--- config.mk ---
export PLATFORM = asap7
export DESIGN_NAME = ds_stream_packer_flat
export DESIGN_NICKNAME = d
export VERILOG_FILES = /design/src/rtl/ds_stream_packer_if.sv /design/src/rtl/ds_stream_packer.sv /design/src/flat_wrapper.sv
export SDC_FILE = /design/constraint.sdc
export NUM_CORES = 1
export LEC_CHECK = 0
export ABC_AREA = 1
export CORE_UTILIZATION = 44
export CORNER = BC
export DETAILED_ROUTE_END_ITERATION = 10
export DONT_BUFFER_PORTS = 1
export GPL_ROUTABILITY_DRIVEN = 0
export PLACE_DENSITY = 0.68
export SYNTH_ARGS = -nofsm -noshare
export SYNTH_HDL_FRONTEND = slang
export SYNTH_SLANG_ARGS = --single-unit
--- constraint.sdc ---
# times in ps, capacitances in fF
create_clock -name i_clk -period 313 [get_ports i_clk]
set_clock_uncertainty 20 [all_clocks]
set_input_delay 15.65 -clock i_clk [delete_from_list [all_inputs] [get_ports i_clk]]
set_output_delay 15.65 -clock i_clk [all_outputs]
set_load 2 [all_outputs]
--- src/rtl/ds_stream_packer_if.sv ---
// Sample stream toward the capture/DMA stage: head entry, channel tag and valid/ready handshake.
interface ds_stream_packer_if #(
    parameter int DATA_W = 16
) ();
    logic signed [DATA_W-1:0] data;
    logic [1:0]               chan;
    logic                     valid;
    logic                     ready;

    modport master (output data, output chan, output valid, input ready);
    modport slave  (input data, input chan, input valid, output ready);
endinterface

--- src/rtl/ds_stream_packer.sv ---
// Captures the held ds2/ds4/ds8 down-sampler outputs on a phase schedule locked to the
// upstream counter, tags each with its channel and drains them through a small FIFO.
module ds_stream_packer #(
    parameter int DATA_W     = 16,
    parameter int FIFO_DEPTH = 8,
    parameter int PH_DS2     = 3,
    parameter int PH_DS4     = 5,
    parameter int PH_DS8     = 9
) (
    input  logic                          i_clk,
    input  logic                          i_rst,
    input  logic signed [DATA_W-1:0]      i_ds2,
    input  logic signed [DATA_W-1:0]      i_ds4,
    input  logic signed [DATA_W-1:0]      i_ds8,
    ds_stream_packer_if.master            strm,
    output logic [$clog2(FIFO_DEPTH):0]   o_level,
    output logic                          o_ovf
);
    localparam int AW = $clog2(FIFO_DEPTH);
    localparam int LW = AW + 1;
    localparam int EW = DATA_W + 2;
    localparam logic [LW-1:0] FULL_LVL = LW'(FIFO_DEPTH);
    localparam logic [1:0]    PH2      = 2'(PH_DS2);
    localparam logic [2:0]    PH4      = 3'(PH_DS4);
    localparam logic [3:0]    PH8      = 4'(PH_DS8);

    logic [3:0]    cnt_q, cnt_d;
    logic [AW-1:0] wr_ptr_q, wr_ptr_d;
    logic [AW-1:0] rd_ptr_q, rd_ptr_d;
    logic [LW-1:0] level_q, level_d;
    logic          ovf_q, ovf_d;
    logic [EW-1:0] mem_q [FIFO_DEPTH];

    logic          cap2, cap4, cap8;
    logic          push_req, push_ok, pop, full, empty;
    logic [EW-1:0] push_word, head_word;

    always_comb begin
        cap2      = (cnt_q[1:0] == PH2);
        cap4      = (cnt_q[2:0] == PH4);
        cap8      = (cnt_q[3:0] == PH8);
        push_req  = cap2 | cap4 | cap8;

        push_word = {2'd2, i_ds8};
        if (cap2)      push_word = {2'd0, i_ds2};
        else if (cap4) push_word = {2'd1, i_ds4};

        full    = (level_q == FULL_LVL);
        empty   = (level_q == '0);
        pop     = !empty && strm.ready;
        // When full, a same-cycle pop frees the slot the push lands in.
        push_ok = push_req && (!full || pop);

        cnt_d    = cnt_q + 4'd1;
        wr_ptr_d = push_ok ? wr_ptr_q + AW'(1) : wr_ptr_q;
        rd_ptr_d = pop     ? rd_ptr_q + AW'(1) : rd_ptr_q;

        level_d = level_q;
        case ({push_ok, pop})
            2'b10:   level_d = level_q + LW'(1);
            2'b01:   level_d = level_q - LW'(1);
            default: level_d = level_q;
        endcase

        ovf_d = ovf_q | (push_req && full && !pop);
    end

    always_ff @(posedge i_clk) begin
        if (i_rst) begin
            cnt_q    <= '0;
            wr_ptr_q <= '0;
            rd_ptr_q <= '0;
            level_q  <= '0;
            ovf_q    <= 1'b0;
        end else begin
            cnt_q    <= cnt_d;
            wr_ptr_q <= wr_ptr_d;
            rd_ptr_q <= rd_ptr_d;
            level_q  <= level_d;
            ovf_q    <= ovf_d;
        end
    end

    always_ff @(posedge i_clk) begin
        if (!i_rst && push_ok) begin
            mem_q[wr_ptr_q] <= push_word;
        end
    end

    // Outputs are forced to zero while empty so stale storage never leaks out.
    always_comb begin
        head_word  = mem_q[rd_ptr_q];
        strm.valid = !empty;
        strm.data  = empty ? '0 : head_word[DATA_W-1:0];
        strm.chan  = empty ? 2'd0 : head_word[EW-1:DATA_W];
    end

    assign o_level = level_q;
    assign o_ovf   = ovf_q;
endmodule

--- src/flat_wrapper.sv ---
// flat-port wrapper written by rule: the top's interface ports become plain ports
module ds_stream_packer_flat 
#(
    parameter int DATA_W     = 16,
    parameter int FIFO_DEPTH = 8,
    parameter int PH_DS2     = 3,
    parameter int PH_DS4     = 5,
    parameter int PH_DS8     = 9
)
  (i_clk, i_rst, i_ds2, i_ds4, i_ds8, o_level, o_ovf, strm_data, strm_chan, strm_valid, strm_ready);
  ds_stream_packer_if #(.DATA_W(DATA_W)) strm_i ();
  input  logic i_clk;
  input  logic i_rst;
  input  logic signed [DATA_W-1:0] i_ds2;
  input  logic signed [DATA_W-1:0] i_ds4;
  input  logic signed [DATA_W-1:0] i_ds8;
  output logic [$clog2(FIFO_DEPTH):0] o_level;
  output logic o_ovf;
  output wire logic [$bits(strm_i.data)-1:0] strm_data;
  output wire logic [$bits(strm_i.chan)-1:0] strm_chan;
  output wire logic [$bits(strm_i.valid)-1:0] strm_valid;
  input wire logic [$bits(strm_i.ready)-1:0] strm_ready;
  assign strm_data = strm_i.data;
  assign strm_chan = strm_i.chan;
  assign strm_valid = strm_i.valid;
  assign strm_i.ready = strm_ready;
  ds_stream_packer #(.DATA_W(DATA_W), .FIFO_DEPTH(FIFO_DEPTH), .PH_DS2(PH_DS2), .PH_DS4(PH_DS4), .PH_DS8(PH_DS8)) u_core (.i_clk(i_clk), .i_rst(i_rst), .i_ds2(i_ds2), .i_ds4(i_ds4), .i_ds8(i_ds8), .strm(strm_i), .o_level(o_level), .o_ovf(o_ovf));
endmodule
==> results of run 1 <==
## worst min path at each step
stage | slack (ps) | from | cells past startpoint | to
finish | -0.06 | i_ds8[4] | 6 | u_core.mem_q[7][4]
global route | 0.3 | i_ds8[4] | 6 | u_core.mem_q[7][4]
CTS | 0.1 | i_ds8[4] | 6 | u_core.mem_q[7][4]
detailed placement | -5 | i_rst | 1 | u_core.cnt_q[0]
global placement | -5 | i_rst | 1 | u_core.cnt_q[0]
floorplan | 9 | i_rst | 2 | u_core.cnt_q[0]
## registers in the layout, summed over array words and instances (netlist names), named ones only
name,flops
u_core.mem_q,144
u_core.cnt_q,4
u_core.o_level,4
u_core.rd_ptr_q,3
u_core.wr_ptr_q,3
u_core.o_ovf,1
## area by class of cell
class                           count  share of cell area
Sequential cell                   162              0.3529
Inverter                           25            0.008820
Timing Repair Buffer              171             0.09658
Clock buffer                       26             0.04247
Tap cell                          120             0.02613
Multi-Input combinational cell    618              0.4687
Clock inverter                      6            0.004355
## per-layer routing
layer | global-route usage | vias up | part of all wire
M1 | - | 3327 | -
M5 | 0.02144 | 0 | 0.030
M6 | 0 | 0 | 0
M3 | 0.2026 | 457 | 0.52
M2 | 0.2069 | 4730 | 0.36
M7 | 0 | - | 0
M4 | 0.02304 | 72 | 0.087
## through the flow
stage / utilization / setup slack (ps)
3_3_place_gp: 0.4385 / 47.78
4_1_cts: 0.5035 / 16.47
6_report: 0.5035 / 5.385
5_1_grt: 0.5035 / 3.644
2_1_floorplan: - / 70.00
3_5_place_dp: 0.4385 / 45.74
## synthesized netlist by cell type
library cell and number:
AO21x1 289, OAI21x1 169, DFFHQNx1 162, BUFx2 59, NAND2x1 32, NOR2x1 31
AND3x1 25, INVx1 22, AND2x2 21, AOI221x1 16, BUFx6f 15, NAND2x2 11
BUFx3 10, AOI21x1 7, OA21x2 6, NAND3x1 3, NOR2x2 3, BUFx12f 2
INVx2 2, AND2x4 1, BUFx4f 1, FAx1 1, INVx4 1, NAND3x2 1
NOR3x2 1, OR3x1 1
## cells by family (layout without fill, tap and decap cells)
group | after synthesis | in the layout
AND/OR/NAND/NOR | 130 | 130
buffers and inverters | 112 | 228
adder cells (fa/ha/maj) | 1 | 1
AO/OA/AOI/OAI | 487 | 487
flip-flops | 162 | 162
## critical path: stages (launching register included)
cell and delay, ps:
DFFHQNx2 44, BUFx3 51, AO21x1 33, AO21x1 17
NAND2x1 10, OAI21x1 9, NOR2x1 17
## power groups by stage
stage                     Sequential [mW]  Combinational [mW]  Clock, mW
after floorplan                     0.987               0.734          0
after global placement              0.993               0.790          0
after detailed placement            0.994               0.795          0
after CTS                           0.967               0.864      0.852
after global routing                0.971               0.899      0.877
final                               0.967               0.857      0.852
## what timing repair did
action / CTS / global route
endpoints found under the hold margin: 147 / 0
resized for setup: 0 / 0
endpoints found under the setup margin: 0 / 0
hold buffers: 151 / 0
==> reports/results.txt, run 1 <==
htree depth -> 4
Setup Viol. Count Final -> 0
largest net degree at the start of global routing -> 73
initial DRC count -> 165
Hold Vio Cnt, Final -> 1
design area -> 133.9 µm²
GRT Overall Usage -> 0.09378
Nets -> 1,047
Hold WC Path Type -> in2reg
R2R Setup Slk -> 19 ps
CTS Buf Count -> 17
vias per cell -> 7.612
Post-Syn Area per Cell -> 0.1336 µm²
antenna cells -> 0
DP HPWL -> 1557 µm
WL/cell -> 2.347 µm
initial core utilization -> 0.4481
IO buf count -> 0
YS warnings -> 1
WS Path Type -> reg2out
setup TNS -> 0 ps
share of layout cells above drive strength 1 -> 0.2500
DRT M2 WL -> 951 µm
adder-cell area share of the yosys netlist -> 0.001713
total power -> 2.675 mW
clock-pin slew on the worst setup and hold paths -> 14 ps
Via Count -> 8,586
Setup crit start kind -> flop
Max VDD drop -> 0.009976 V
number of global-route vias before repair -> 8,012
Mapped Nets -> 944
register share of total power -> 0.361
P_leak -> 86.07 nW
fillers -> 1,332
most frequent cells in the layout -> AO21x1 (289), OAI21x1 (169), DFFHQNx1 (161)
Residual DRC -> 0
first drt pass iteration count -> 7
die height -> 18.46 µm
Crit path required time -> 277 ps
# IOs -> 75
worst r2r dst -> u_core.mem_q[4][12]
Post-Syn Instances -> 892
Worst Max-Slew Pin Slew -> 165.7 ps
clk buf depth -> 2
count of cell types in the netlist -> 26
area occupied by multi-input gates -> 62.77 µm²
Detail Route Antenna Nets -> 0
Final Non-Filler Cells -> 1,128
worst setup path end -> strm_data[13]
failing checks -> negative hold slack
die footprint -> 340.7 µm²
Min Hold Slack -> -0.06212 ps
clock period minus worst slack -> 307.6 ps
CP endpoint kind -> primary output
core area -> 265.9 µm²
Worst EP arrival -> 272 ps
routed wl M4 -> 230 µm
Pwr Density -> 19,980 nW/µm²
Seq cells post-synth -> 162
Die Width -> 18.46 µm
final wirelength -> 2647 µm
leading cell type in the layout, fill and taps excluded -> AO21x1
post-synth top area share -> 0.3964
Compound-Gate Fraction of Synth Area -> 0.4169
Storage cell area -> 47.25 µm²
Mapped Area -> 119.2 µm²
CTS tree -> built
Register-to-Register Path Depth -> 10
post-CTS setup buffer count -> 0
maxcap violations -> 0
top cell type by total area after synthesis -> DFFHQNx1
Seq/Total Area, Yosys -> 0.3964
Int Power -> 1.797 mW
XOR/XNOR share of the synthesized area -> 0
R2R Path Start -> u_core.cnt_q[0]
Fmax -> 3251 MHz
placed insts -> 945
Sw Share -> 0.3282
Area Overhead vs Synth -> 12.36%
largest family of logic cells by synthesized area -> compound AO/OA/AOI/OAI gates
switching power -> 878.1 µW
crit share post-route -> 0.9828
fin. max-slew vios -> 0
Slew headroom -> 0.4820
crit path max fanout -> 72
residual overflow from global routing -> 0
RSZ-0062 raised after global routing -> no
Placed Area -> 116.6 µm²
clk sinks -> 162
Clk Latency, worst-skew pair -> 64 ps
Cell Rows -> 60
routed wl M3 -> 1385 µm
first-pass GRT wire length -> 4090 µm
combinational share of power -> 0.320
simple-gate area share of the yosys netlist -> 0.1080
Root Driver -> BUFx4
status -> finished with violations
Synth area leaders -> DFFHQNx1 (40%), AO21x1 (21%), OAI21x1 (17%), BUFx2 (3.6%), AOI221x1 (2.7%)
clock share of power -> 0.318
Power figures use the tool's default switching activity.
==> inputs of run 2 (changes only) <==
- ABC_AREA: 1 -> 0
==> run 2 against run 1 <==
The flow now finishes without violations. Clock power is 5.4% lower. Wire length is 11% higher. Non-clock buffer count grew 80. Die area is 0.12% lower. Count of clock-buffer cells in the layout up 3. Critical path type unchanged. Cell area is 5.6% higher. Synthesized area fell by 0.13%. First-iteration DRC count is 61% higher.
==> reports/results.txt, run 2 <==
post-CTS setup buffer count -> 0 (unchanged)
maxcap violations -> 0 (unchanged)
Seq/Total Area, Yosys -> 0.3969 (+0.0005341)
top cell type by total area after synthesis -> DFFHQNx1
CTS Buf Count -> 17 (unchanged)
register bank with the most flops -> u_core.mem_q
fin. max-slew vios -> 0 (unchanged)
Die Width -> 18.45 µm (about the same)
Synth area leaders -> DFFHQNx1 (40%), AO21x1 (14%), OA211x2 (7.4%), OA21x2 (6.1%), OAI21x1 (4.8%)
Clk Latency, worst-skew pair -> 63 ps (about the same)
most used cell, CP -> OA211x2
final wirelength -> 2937 µm (+11%)
leading cell type in the layout, fill and taps excluded -> BUFx2
Largest register FFs -> 144 (unchanged)
most frequent cells in the layout -> BUFx2 (226), AO21x1 (196), DFFHQNx1 (160)
Via Count -> 9,546 (+11%)
critical path's slowest cell -> DFFHQNx2
Seq cells post-synth -> 162 (unchanged)
Hold Vio Cnt, Final -> 0 (-1)
Cell Rows -> 60 (unchanged)
antenna cells -> 0 (unchanged)
largest net degree at the start of global routing -> 58 (-21%)
crit share post-route -> 0.9645 (-0.01832)
Pwr Density -> 19,780 nW/µm² (-1.0%)
crit path max fanout -> 18 (-75%)
die footprint -> 340.3 µm² (-0.12%)
# IOs -> 75 (unchanged)
fin util -> 0.5315 (+0.02796)
pre-CTS setup slack -> 47.17 ps (+1.428 ps)
initial core utilization -> 0.4475 (-0.0006016)
RSZ-0062 raised after global routing -> no
vias per cell -> 7.528 (-1.1%)
WL/cell -> 2.316 µm (-1.3%)
Post-synth ARST share -> 0 (unchanged)
Setup crit start kind -> flop
Area Overhead vs Synth -> 18.76%
Hold WC Path Type -> in2reg
Post-Syn Instances -> 945 (+5.9%)
YS warnings -> 1 (unchanged)
GRT Overall Usage -> 0.1042 (+0.01039)
Root Driver -> BUFx4
clk sinks -> 162 (unchanged)
number of global-route vias before repair -> 8,749 (+9.2%)
Mapped Area -> 119.0 µm² (-0.13%)
first-pass GRT wire length -> 4524 µm (+11%)
first drt pass iteration count -> 4 (-3)
Mapped Nets -> 997 (+5.6%)
Crit path required time -> 277 ps (about the same)
die height -> 18.45 µm (about the same)
Slew headroom -> 0.6011 (+0.1190)
setup TNS -> 0 ps (unchanged)
htree depth -> 4 (unchanged)
Residual DRC -> 0 (unchanged)
status -> finished, final reports clean
clock period minus worst slack -> 301.9 ps (-5.736 ps)
Detail Route Antenna Nets -> 0 (unchanged)
DP HPWL -> 1771 µm (+14%)
clock-pin slew on the worst setup and hold paths -> 13 ps (about the same)
Worst Max-Slew Pin Slew -> 127.7 ps (-38.09 ps)
CTS tree -> built
share of layout cells above drive strength 1 -> 0.3990 (+0.1490)
Setup Viol. Count Final -> 0 (unchanged)
crit-path max cell delay -> 55 ps (+5 ps)
IO buf count -> 0 (unchanged)
post-synth top area share -> 0.3969 (+0.0005341)
DRT M2 WL -> 1044 µm (+9.8%)
routed wl M3 -> 1456 µm (+5.1%)
routed wl M4 -> 323 µm (+40%)
clk buf depth -> 2 (unchanged)
Min Hold Slack -> 1.679 ps (+1.741 ps)
Post-Syn Area per Cell -> 0.1259 µm² (-5.7%)
Fmax -> 3313 MHz (+1.9%)
residual overflow from global routing -> 0 (unchanged)
worst setup margin -> 11.12 ps (+5.736 ps)
initial DRC count -> 266 (+61%)
Max VDD drop -> 0.007294 V (-27%)
Nets -> 1,187 (+13%)
most frequent cell after synthesis -> AO21x1
CP endpoint kind -> primary output
Worst EP arrival -> 266 ps (-6 ps)
CP cell instances -> INVx1, OA211x2, OR3x1, OA211x2
P_leak -> 98.11 nW (+14%)
Top FF cell, synth -> DFFHQNx1
count of cell types in the netlist -> 31 (+19%)
commonest cells in the netlist -> AO21x1 (196), DFFHQNx1 (162), INVx1 (89)
WS Path Type -> reg2out
core area -> 265.9 µm² (unchanged)
[run 2: logic make-up after synthesis]
logic type | after synthesis | share of synthesized area
and+or+nand+nor | 153 | 0.1171
adders and majority gates | 1 | 0.001715
buffers and inverters | 169 | 0.08514
xor gates and xnor gates | 5 | 0.006738
DFF | 162 | 0.3969
AOI/OAI and AO/OA | 455 | 0.3924
[run 2: final cells by class]
type,count,area (µm²)
fill,1320,124.6
multi-input combinational,614,61.70
sequential,162,47.27
timing repair buffer,251,19.06
clock buffer,29,5.628
inverter,89,3.907
tap,120,3.499
clock inverter,3,0.2770
[run 2: critical path, delay by kind of cell, from the launching register on]
family,cells,cell delay (ps)
compound gates,2,77
simple gates,1,21
flops,1,55
buf+inv,1,45
[run 2: final timing paths]
check                       from                  end  slack [ps]  cells past startpoint
max reg2reg      u_core.cnt_q[0]  u_core.mem_q[1][10]          18                     11
min reg2reg  u_core.mem_q[1][17]  u_core.mem_q[1][17]          18                      1
min                    i_ds2[13]  u_core.mem_q[4][13]           2                      5
max                         flop        strm_data[13]          11                      4
[run 2: metal layers]
layer,GRT usage,share of wire
M7,0,0
M3,0.2175,0.50
M5,0.03192,0.038
M6,0,0
M2,0.2296,0.36
M4,0.02840,0.11
[run 2: what timing repair did]
action | in CTS | in global routing
setup endpoints to repair | 0 | 26
hold buffers | 211 | 12
endpoints found under the hold margin | 149 | 29
gates resized for setup | 0 | 2
[run 2: per-stage QoR]
step | power, mW | area [µm²] | std cells
after floorplan | 1.816 | 119.0 | 945
final | 2.795 | 141.3 | 1268
after detailed placement | 1.913 | 119.1 | 1013
after global routing | 2.864 | 141.3 | 1268
after global placement | 1.911 | 119.1 | 1013
after CTS | 2.790 | 140.4 | 1256
[run 2: report_power, final]
part	internal [mW]	leakage, nW	switching [mW]
Sequential	0.923	23.7	0.0506
Combinational	0.507	69.0	0.507
Clock	0.499	5.50	0.308
==> inputs of run 3 (changes only) <==
- HOLD_SLACK_MARGIN: not set -> 12.0
- RECOVER_POWER: not set -> 50
==> run 3 against run 2 <==
Largest power group unchanged. Die area unchanged. Setup slack worse by 5.1 ps. Register-to-register slack got worse by 12 ps. Worst hold slack better by 13 ps.
==> reports/results.txt, run 3 (synthesized netlist as in run 2, its figures left out) <==
Sw Share -> 0.3103 (+0.0007203)
Fmax -> 3258 MHz (-1.6%)
Clk Latency, worst-skew pair -> 63 ps (about the same)
Max VDD drop -> 0.007326 V (+0.44%)
R2R Path Start -> u_core.cnt_q[1]
crit share post-route -> 0.9806 (+0.01615)
pre-CTS setup slack -> 47.17 ps (unchanged)
post-CTS setup buffer count -> 0 (unchanged)
setup TNS -> 0 ps (unchanged)
Setup Viol. Count Final -> 0 (unchanged)
Area Overhead vs Synth -> 23.13%
total power -> 2.829 mW (+1.2%)
WS Path Type -> reg2reg
maxcap violations -> 0 (unchanged)
Hold WC Path Type -> in2reg
Setup crit start kind -> flop
Detail Route Antenna Nets -> 0 (unchanged)
Pwr Density -> 19,310 nW/µm² (-2.4%)
Hold Vio Cnt, Final -> 0 (unchanged)
IO buf count -> 0 (unchanged)
share of layout cells above drive strength 1 -> 0.4337 (+0.03476)
switching power -> 877.9 µW (+1.5%)
Root Driver -> BUFx4
combinational share of power -> 0.370 (+0.007)
status -> finished, final reports clean
CTS Buf Count -> 17 (unchanged)
register bank with the most flops -> u_core.mem_q
register share of total power -> 0.344 (-0.005)
Crit path required time -> 349 ps (+71 ps)
clock-pin slew on the worst setup and hold paths -> 15 ps (+2 ps)
# IOs -> 75 (unchanged)
final wirelength -> 3074 µm (+4.7%)
first drt pass iteration count -> 4 (unchanged)
GRT Overall Usage -> 0.1034 (-0.0007240)
die height -> 18.45 µm (unchanged)
R2R Setup Slk -> 6 ps (-12 ps)
worst r2r dst -> u_core.mem_q[6][14]
Nets -> 1,261 (+6.2%)
die footprint -> 340.3 µm² (unchanged)
Via Count -> 9,964 (+4.4%)
initial core utilization -> 0.4475 (unchanged)
worst setup margin -> 6.067 ps (-5.054 ps)
clock period minus worst slack -> 306.9 ps (+5.054 ps)
crit path max fanout -> 25 (+7)
vias per cell -> 7.425 (-1.4%)
initial DRC count -> 222 (-17%)
first-pass GRT wire length -> 4497 µm (-0.60%)
clk sinks -> 162 (unchanged)
clock share of power -> 0.285 (-0.004)
largest net degree at the start of global routing -> 58 (unchanged)
most frequent cells in the layout -> BUFx2 (304), AO21x1 (196), DFFHQNx1 (160)
Register-to-Register Path Depth -> 12 (+1)
Slew headroom -> 0.6447 (+0.04366)
DP HPWL -> 1771 µm (unchanged)
antenna cells -> 0 (unchanged)
design area -> 146.5 µm² (+3.7%)
P_leak -> 102.0 nW (+4.0%)
Setup crit start -> u_core.cnt_q[1]
CP endpoint kind -> flop
residual overflow from global routing -> 0 (unchanged)
core area -> 265.9 µm² (unchanged)
Largest register FFs -> 144 (unchanged)
Cell Rows -> 60 (unchanged)
CTS tree -> built
clk buf depth -> 2 (unchanged)
number of global-route vias before repair -> 8,688 (-0.70%)
Die Width -> 18.45 µm (unchanged)
Placed Area -> 119.1 µm² (unchanged)
Int Power -> 1.951 mW (+1.1%)
Residual DRC -> 0 (unchanged)
fin. max-slew vios -> 0 (unchanged)
Worst EP arrival -> 343 ps (+77 ps)
Worst Max-Slew Pin Slew -> 113.7 ps (-13.97 ps)
WL/cell -> 2.291 µm (-1.1%)
worst setup path end -> u_core.mem_q[6][14]
leading cell type in the layout, fill and taps excluded -> BUFx2
htree depth -> 4 (unchanged)
run 3: per-layer routing:
metal | track usage | up-vias | wire length (µm) | share of wire
M1 | - | 3829 | - | -
M2 | 0.2279 | 5339 | 1071 | 0.35
M3 | 0.2146 | 669 | 1565 | 0.51
M4 | 0.03011 | 107 | 326 | 0.11
M5 | 0.03169 | 10 | 94 | 0.031
M6 | 0 | 10 | 1 | 0.00033
M7 | 0 | - | 15 | 0.0049
run 3: area by class of cell:
| type | count | area (µm²) |
|---|---|---|
| clock buffers | 29 | 5.628 |
| clock inverters | 3 | 0.2770 |
| well taps | 120 | 3.499 |
| repair buffers | 325 | 24.39 |
| inverters | 89 | 3.907 |
| fillers | 1299 | 119.4 |
| flip-flops and latches | 162 | 47.27 |
| multi-input cells | 614 | 61.57 |
run 3: critical path, cell delays in order (launching register included):
cell      delay (ps)
DFFHQNx1          42
BUFx3             35
NOR2x2            36
AO32x1            35
BUFx2             14
BUFx2             15
AOI21x1           10
BUFx2             16
BUFx2             12
BUFx2             12
BUFx2             17
OAI21x1            7
BUFx2             17
run 3: power groups by stage:
| stage | registers [mW] | clock network [mW] | logic [mW] |
|---|---|---|---|
| 2_1_floorplan | 0.986 | 0 | 0.830 |
| 3_3_place_gp | 1.00 | 0 | 0.911 |
| 3_5_place_dp | 1.00 | 0 | 0.913 |
| 4_1_cts | 0.975 | 0.809 | 1.01 |
| 5_1_grt | 0.977 | 0.832 | 1.09 |
| 6_report | 0.974 | 0.807 | 1.05 |
run 3: how the worst min path moves through the flow:
stage / start / to / slack [ps] / cells after the start
6_report: i_rst / u_core.o_level[0] / 15 / 7
4_1_cts: strm_ready / u_core.o_ovf / -20 / 4
3_5_place_dp: i_rst / u_core.wr_ptr_q[2] / 4 / 2
5_1_grt: i_rst / u_core.o_level[0] / 14 / 7
2_1_floorplan: i_ds8[0] / u_core.mem_q[1][0] / 5 / 2
3_3_place_gp: i_rst / u_core.wr_ptr_q[2] / 4 / 2
run 3: stage by stage:
stage,utilization,hold WS (ps),cells
after floorplan,-,5.493,945
after global placement,0.4479,4.429,1013
after detailed placement,0.4479,4.339,1013
after CTS,0.5276,-20.44,1255
after global routing,0.5510,13.69,1342
final,0.5510,14.84,1342
run 3: timing repair:
action	CTS	global route
gates resized for setup	0	2
hold endpoints to repair	150	97
hold buffers	210	87
setup endpoints to repair	0	38
